===== config.mk =====
export PLATFORM = asap7
export DESIGN_NAME = load_store_unit
export DESIGN_NICKNAME = d
export VERILOG_FILES = /design/src/rtl/load_store_unit.sv
export SDC_FILE = /design/constraint.sdc
export NUM_CORES = 1
export LEC_CHECK = 0
export ABC_AREA = 1
export BUFFER_PORTS_ARGS = -buffer_cell BUFx4_ASAP7_75t_R
export CELL_PAD_IN_SITES_DETAIL_PLACEMENT = 1
export CELL_PAD_IN_SITES_GLOBAL_PLACEMENT = 2
export CORE_MARGIN = 3
export CORE_UTILIZATION = 30
export CORNER = BC
export DETAILED_ROUTE_END_ITERATION = 8
export GPL_TIMING_DRIVEN = 0
export HOLD_SLACK_MARGIN = 8.0
export PLACE_DENSITY_LB_ADDON = 0.1
export REMOVE_ABC_BUFFERS = 1
export SLEW_MARGIN = 25
export SYNTH_ARGS = -nofsm -noshare
export SYNTH_HDL_FRONTEND = slang
export SYNTH_SLANG_ARGS = --single-unit

===== constraint.sdc =====
# times in ps, capacitances in fF
create_clock -name clk -period 220 [get_ports clk]
set_input_delay 11 -clock clk [delete_from_list [all_inputs] [get_ports clk]]
set_output_delay 11 -clock clk [all_outputs]
set_load 3 [all_outputs]

===== src/rtl/load_store_unit.sv =====
// Load/store sequencer in front of the byte-lane BRAM: request handshake, range check, sign/zero extension.
// Optional: define LSU_MISALIGN_TRAP_EN to reject misaligned half/word accesses on the error path.
module load_store_unit #(
  parameter int MEM_BYTES = 8192
) (
  input  logic        clk,
  input  logic        rst_n,
  input  logic        req_valid,
  output logic        req_ready,
  input  logic        req_write,
  input  logic [1:0]  req_size,
  input  logic        req_unsigned,
  input  logic [31:0] req_addr,
  input  logic [31:0] req_wdata,
  output logic        resp_valid,
  input  logic        resp_ready,
  output logic [31:0] resp_rdata,
  output logic        resp_error,
  output logic [31:0] memory_address,
  output logic [31:0] memory_in,
  output logic [1:0]  memory_size,
  output logic        memory_write_enable,
  input  logic [31:0] memory_out
);

  // state   | meaning
  // S_IDLE  | ready for a request
  // S_ISSUE | address/data presented; write strobe cycle for stores
  // S_DATA  | memory read data valid; capture extended load data
  // S_RESP  | response presented until the core takes it
  typedef enum logic [1:0] {S_IDLE, S_ISSUE, S_DATA, S_RESP} state_t;

  state_t      r_state;
  state_t      w_next;
  logic [31:0] r_addr;
  logic [1:0]  r_size;
  logic [31:0] r_wdata;
  logic        r_write;
  logic        r_unsigned;
  logic        r_resp_valid;
  logic        r_resp_error;
  logic [31:0] r_resp_rdata;

  logic        w_accept;
  logic [32:0] w_span;
  logic        w_range_err;
  logic        w_misalign;
  logic        w_reject;
  logic [31:0] w_ext;

  assign w_accept = req_valid & (r_state == S_IDLE);

  always_comb begin
    w_span = 33'd4;
    case (req_size)
      2'b00:   w_span = 33'd1;
      2'b01:   w_span = 33'd2;
      default: w_span = 33'd4;
    endcase
  end

  // 33-bit sum keeps addresses near 0xFFFFFFFF from wrapping into range
  assign w_range_err = (({1'b0, req_addr} + w_span) > 33'(MEM_BYTES));

`ifdef LSU_MISALIGN_TRAP_EN
  always_comb begin
    w_misalign = 1'b0;
    case (req_size)
      2'b00:   w_misalign = 1'b0;
      2'b01:   w_misalign = req_addr[0];
      default: w_misalign = (req_addr[1:0] != 2'b00);
    endcase
  end
`else
  assign w_misalign = 1'b0;
`endif

  assign w_reject = w_range_err | w_misalign;

  always_comb begin
    w_ext = memory_out;
    case (r_size)
      2'b00:   w_ext = {{24{~r_unsigned & memory_out[7]}}, memory_out[7:0]};
      2'b01:   w_ext = {{16{~r_unsigned & memory_out[15]}}, memory_out[15:0]};
      default: w_ext = memory_out;
    endcase
  end

  always_ff @(posedge clk or negedge rst_n) begin
    if (!rst_n) r_state <= S_IDLE;
    else        r_state <= w_next;
  end

  always_comb begin
    w_next = r_state;
    case (r_state)
      S_IDLE: begin
        if (w_accept) w_next = w_reject ? S_RESP : S_ISSUE;
      end
      S_ISSUE: w_next = S_DATA;
      S_DATA:  w_next = S_RESP;
      S_RESP: begin
        if (r_resp_valid && resp_ready) w_next = S_IDLE;
      end
      default: w_next = S_IDLE;
    endcase
  end

  always_ff @(posedge clk or negedge rst_n) begin
    if (!rst_n) begin
      r_addr       <= '0;
      r_size       <= '0;
      r_wdata      <= '0;
      r_write      <= 1'b0;
      r_unsigned   <= 1'b0;
      r_resp_valid <= 1'b0;
      r_resp_error <= 1'b0;
      r_resp_rdata <= '0;
    end else begin
      case (r_state)
        S_IDLE: begin
          if (w_accept) begin
            r_addr       <= req_addr;
            r_size       <= req_size;
            r_wdata      <= req_wdata;
            r_write      <= req_write;
            r_unsigned   <= req_unsigned;
            r_resp_error <= w_reject;
            r_resp_rdata <= '0;
          end
        end
        S_DATA: begin
          r_resp_rdata <= r_write ? 32'd0 : w_ext;
        end
        S_RESP: begin
          // valid rises one edge after entering RESP; rdata/error untouched here
          if (r_resp_valid && resp_ready) r_resp_valid <= 1'b0;
          else                            r_resp_valid <= 1'b1;
        end
        default: ;
      endcase
    end
  end

  assign req_ready           = (r_state == S_IDLE);
  assign resp_valid          = r_resp_valid;
  assign resp_rdata          = r_resp_rdata;
  assign resp_error          = r_resp_error;
  assign memory_address      = r_addr;
  assign memory_in           = r_wdata;
  assign memory_size         = r_size;
  assign memory_write_enable = (r_state == S_ISSUE) & r_write;

endmodule

==> results.ini, run 1 <==
[status]
status=completed

[cells_and_area]
final_area_um2=148
syn2layout_area_growth_pct=59.5
drive_gt1_frac=0.452
num_antenna_cells=0
final_cell_mix=BUFx2 (315), BUFx4 (214), INVx1 (167), NOR2x1 (111)
final_common_cell=BUFx2
fill_cells=2284
nNetsFinal=1456

[setup_path]
crit_required_ps=258
cp-start-kind=input pin
cp-end-kind=flop
crit_fanout=4
critPathKind=input pin to flop
worst_ep_arrival_time_ps=247
r2r_slack_ps=11

[clock_network]
clk_path_buf_depth=2
cts_sinks=104
cts_max_level=3
cts_tree=built
path_clk_slew_ps=24
clock_latency_ps=52
numCtsBuffers=9
clockRootBuffer=BUFx4

[floorplanning]
die_w_um=23.6
num_rows=64
die_h_um=23.6
core-area_um2=303
io_pins=206
start_util=0.306
fp.dieArea_um2=556

[sta]
hold_viol=0
fin_crit_ps=209
clock_skew_ps=3.27
clock.fmax_mhz=4780
slew_headroom=0.620
finalSetupTns_ps=0
setup_violations=0
worst_slew_pin_slew_ps=122
min_period_over_period=0.951
rsz0062_at_grt=false
drv_slew=0

[route]
routedWlPerCell_um=2.17
highest-signal-layer=M5
drt_iter0_markers=99
wl_m4_um=300
viasPerCell=5.71
final_antenna_net_count=0
vias=8481
drt-total-wl_um=3230
drcViolationCount=0
wl_m2_um=1170
drt_pass1_iterations=4
dr_wl_m3_um=1520

[pwr]
power.total_mw=4.30
p_leak_nw=74.5
p_per_area_nw_per_um2=29100
ir_drop_uv=6470

[placement]
portBuffers=205
gp_congestion=0.540
hpwl_um=2240
placed_area_um2=120

[grt]
groute.usage.overall=0.0639
grt_start_max_net_pins=105
first_global_vias=8074
overflow=0
grt_pass1_wl_um=4460

[synthesis]
post_synth_num_cell_types=30
netlist_instances=727
syn_area_um2=92.7
ys_ff_latch=104
ys_warn_count=1
syn_avg_cell_area_um2=0.127
ys_seq_area_frac=0.425

[run]
maxCapViolCount=0

[hold_path]
hold_class=input pin to flop

==> sequential cells by signal, indices dropped and copies added, names as in the netlist <==
register,flops
r_unsigned,1
resp_valid,1
resp_error,1
resp_rdata,32
memory_in,32
memory_size,2
r_write,1
r_state,2
memory_address,32
==> critical path: stages <==
cell and delay [ps]:
BUFx2 11, BUFx2 13, BUFx4 20, NAND2x1 15
NOR2x1 19, AND2x2 20, NAND2x1 12, NOR2x1 17
XOR2x2 29, INVx1 8, NAND3x1 14, NOR2x1 11
NAND3x1 19, AOI21x1 13, OAI21x1 10
==> power by group <==
group / switching [mW] / leakage, nW / internal [mW] / total [mW]
clock: 0.262 / 1.53 / 0.185 / 0.447
combinational: 1.17 / 61.2 / 1.34 / 2.51
sequential: 0.228 / 11.8 / 1.11 / 1.34
total: 1.66 / 74.5 / 2.64 / 4.30
==> timing repair <==
item,CTS,global route
hold buffers,233,82
resized for setup,4,3
endpoints found under the setup margin,34,42
setup buffers,4,9
pin swaps,1,2
cloned,0,2
endpoints found under the hold margin,164,157
==> worst paths after layout <==
check | endpoint | cells after the start | start
min in group asynchronous | resp_rdata[2] | 5 | rst_n
max in group asynchronous | memory_address[28] | 6 | rst_n
min reg2reg | resp_rdata[17] | 1 | resp_rdata[17]
min | memory_in[19] | 5 | req_wdata[19]
max | r_state[1] | 15 | req_addr[14]
max reg2reg | resp_rdata[7] | 5 | r_state[0]
==> logic make-up (layout without fill, tap and decap cells) <==
family                    Yosys count  count (layout)  synth area share
AOI/OAI and AO/OA                 177             177             0.204
other                               1             104          0.000472
xor gates and xnor gates           14              14            0.0244
and+or+nand+nor                   232             234             0.241
buffers and inverters             199             724             0.104
DFF                               104             104             0.425
==> per-stage QoR <==
stage	instances	utilization	hold WS (ps)	worst slack [ps]
finish	1485	0.487	10.6	10.9
global route	1485	0.487	7.62	0.254
CTS	1390	0.462	-16.0	0.342
detailed placement	1137	0.397	31.7	-58.8
global placement	1135	0.395	31.5	-315
floorplan	802	-	-5.90	-247
==> synth_stat cells <==
library cell	n	area share
INVx1	169	0.080
NOR2x1	113	0.11
DFFASRHQNx1	104	0.43
AO21x1	82	0.077
NAND2x1	60	0.057
BUFx2	26	0.020
AOI21x1	24	0.030
OAI21x1	19	0.024
OA21x2	17	0.019
AO22x1	16	0.023
OAI22x1	16	0.025
AND2x2	15	0.014
NAND3x1	15	0.026
AND3x1	11	0.010
XOR2x2	8	0.014
NOR3x1	6	0.010
XNOR2x2	5	0.0087
AND4x1	4	0.0044
NOR2x2	4	0.0063
AOI211x1	2	0.0038
OR4x1	2	0.0022
AO211x2	1	0.0025
BUFx3	1	0.00094
BUFx6f	1	0.0016
INVx2	1	0.00063
INVx3	1	0.00079
NAND3x2	1	0.0031
OR3x1	1	0.00094
TIEHIx1	1	0.00047
XNOR2x1	1	0.0019
==> cell type report <==
cell class | instances | area (µm²) | area share
clock inverter | 4 | 0.612 | 0.00414
timing repair buffer | 537 | 46.4 | 0.314
clock buffer | 12 | 1.50 | 0.0102
inverter | 171 | 7.58 | 0.0513
tie | 104 | 4.55 | 0.0308
sequential | 104 | 39.4 | 0.267
tap | 128 | 3.73 | 0.0253
multi-input combinational | 425 | 44.0 | 0.298
==> routing by layer <==
layer | GRT usage | vias up
M2 | 0.126 | 4541
M3 | 0.126 | 403
M1 | - | 3390
M7 | 0 | -
M6 | 0 | 0
M4 | 0.0287 | 147
M5 | 0.0313 | 0
Power figures use the tool's default switching activity.
==> run 2: changes to the inputs <==
--- a/config.mk
+++ b/config.mk
@@ -16,7 +16,6 @@
 export GPL_TIMING_DRIVEN = 0
 export HOLD_SLACK_MARGIN = 8.0
 export PLACE_DENSITY_LB_ADDON = 0.1
-export REMOVE_ABC_BUFFERS = 1
 export SLEW_MARGIN = 25
 export SYNTH_ARGS = -nofsm -noshare
 export SYNTH_HDL_FRONTEND = slang
==> run 2 against run 1 <==
Compared with the run above:
- routed wire length up 1.9%
- clock skew grew 1.4 ps
- sequential power about the same
- first-iteration DRC count rose by 14%
- clock power down 5.4%
- core utilization is 0.51 points higher
- count of clock-buffer cells in the layout fell by 2
- sequential cell count unchanged
- critical endpoint is now resp_rdata[23]
- largest power group unchanged
==> results.ini, run 2 (synthesis gave the netlist of run 1 again) <==
[hold_path]
whs_endpoint=memory_address[4]
hold_start=req_addr[4]
hold_class=input pin to flop
hold_depth=5  ; unchanged

[setup_path]
critPathKind=flop to flop
reg2reg_depth=7  ; +2
timing.rr.start=memory_size[0]
r2r_end=resp_rdata[23]
cp-end-kind=flop
crit_fanout=10  ; +6
cp-start-kind=flop
worst_ep_arrival_time_ps=246  ; about the same
path_cells=AND2x2 -> AND3x1 -> BUFx2 -> NOR2x1 -> BUFx2 -> OA21x2 -> OAI22x1
cp-startpoint=memory_size[0]
crit_path_max_incr_delay_ps=52  ; +23 ps
crit_top_cell=BUFx2
r2r_slack_ps=12  ; about the same
cpLargestDelayFamily=simple AND/OR/NAND/NOR gates
cp_slowest_cell=DFFASRHQNx1
crit_buf_inv=2  ; -2
crit_required_ps=258  ; about the same

[floorplanning]
num_rows=64  ; unchanged
core-area_um2=303  ; unchanged
die_w_um=23.6  ; unchanged
start_util=0.306  ; unchanged
fp.dieArea_um2=556  ; unchanged
io_pins=206  ; unchanged
die_h_um=23.6  ; unchanged

[clock_network]
clock_latency_ps=53  ; +2 ps
cts_sinks=104  ; unchanged
cts_max_level=3  ; unchanged
cts_tree=built
path_clk_slew_ps=26  ; +2 ps
clk_path_buf_depth=2  ; unchanged
clockRootBuffer=BUFx4
numCtsBuffers=9  ; unchanged

[status]
status=completed

[pwr]
p_clk_frac=0.098  ; -0.006
p_seq_frac=0.309  ; -0.003
p_sw_mw=1.69  ; +1.6%
intPower_mw=2.65  ; +0.22%
p_per_area_nw_per_um2=29000  ; -0.29%
p_sw_frac=0.389  ; +0.00333
power.total_mw=4.33  ; +0.76%
ir_drop_uv=5600  ; -13%
p_leak_nw=74.9  ; +0.56%
comb_power_share=0.594  ; +0.010

[placement]
hpwl_um=2350  ; +5.0%
gp_congestion=0.542  ; +0.30%
portBuffers=200  ; -2.4%

[route]
routedWlPerCell_um=2.17  ; -0.23%
vias=8700  ; +2.6%
viasPerCell=5.74  ; +0.42%
drt-total-wl_um=3290  ; +1.9%
drcViolationCount=0  ; unchanged
drt_pass1_iterations=4  ; unchanged
final_antenna_net_count=0  ; unchanged
drt_iter0_markers=113  ; +14%

[cells_and_area]
final_core_util=0.493  ; +0.00514
final_cell_mix=BUFx2 (361), BUFx4 (209), INVx1 (165), NOR2x1 (111)
syn2layout_area_growth_pct=61.2
num_antenna_cells=0  ; unchanged
final_common_cell=BUFx2
drive_gt1_frac=0.466  ; +0.0133
nNetsFinal=1488  ; +2.2%

[grt]
grt_start_max_net_pins=105  ; unchanged
grt_pass1_wl_um=4600  ; +3.0%
first_global_vias=8152  ; +0.97%
overflow=0  ; unchanged
groute.usage.overall=0.0663  ; +0.00233

[sta]
holdWs_ps=10.1  ; -0.573 ps
fin_crit_ps=208  ; -0.662 ps
setup_violations=0  ; unchanged
clock.fmax_mhz=4800  ; +0.32%
hold_viol=0  ; unchanged
rsz0062_at_grt=false
clock_skew_ps=4.65  ; +1.38 ps
drv_slew=0  ; unchanged
slew_headroom=0.718  ; +0.0979
min_period_over_period=0.947  ; -0.00301
worst_slew_pin_slew_ps=90.2  ; -31.3 ps

[run]
maxCapViolCount=0  ; unchanged

==> run 2: per-stage QoR <==
| stage | setup TNS (ps) | setup slack [ps] | std cells | area [µm²] |
|---|---|---|---|---|
| detailed placement | -105 | -53.7 | 1158 | 122 |
| finish | 0 | 11.6 | 1517 | 149 |
| global placement | -104 | -53.3 | 1158 | 122 |
| CTS | 0 | 0.132 | 1411 | 141 |
| floorplan | -4.22 | -3.06 | 830 | 97.7 |
| global route | 0 | 2.72 | 1517 | 149 |
==> run 2: what timing repair did <==
action	4_1_cts	5_1_grt
hold buffers	237	99
endpoints found under the setup margin	0	13
setup buffers	0	5
resized for setup	0	2
hold endpoints to repair	168	113
==> run 2: cell type report <==
type / count / area [µm²]
plain buffers: 28 / 2.35
multi-input cells: 423 / 43.8
inverters: 171 / 7.58
clock buffers: 10 / 1.09
repair buffers: 543 / 46.0
tie cells: 104 / 4.55
clock inverters: 6 / 0.787
well taps: 128 / 3.73
flip-flops and latches: 104 / 39.4
fillers: 2294 / 154
==> run 2: tightest hold or removal path, delay by kind of cell <==
family | cells | cell delay, ps
buf+inv | 4 | 52
compound gates | 1 | 14
==> run 2: how the worst max path moves through the flow <==
stage | to | cells after the start
6_report | resp_rdata[23] | 7
5_1_grt | resp_rdata[31] | 7
4_1_cts | resp_rdata[24] | 5
3_5_place_dp | r_state[1] | 12
3_3_place_gp | r_state[1] | 12
2_1_floorplan | r_state[1] | 12
==> run 2: routing by layer <==
metal	up-vias	wire, µm	part of all wire	global-route usage
M7	-	0	0	0
M3	348	1530	0.46	0.128
M6	0	0	0	0
M2	4763	1260	0.38	0.134
M5	2	238	0.072	0.0312
M1	3448	-	-	-
M4	139	266	0.081	0.0313
==> run 2: power groups by stage <==
stage	clock network, mW	registers (mW)	logic [mW]
finish	0.423	1.34	2.57
global route	0.450	1.36	2.71
CTS	0.430	1.34	2.53
detailed placement	0	1.35	2.17
global placement	0	1.35	2.16
floorplan	0	1.33	1.37
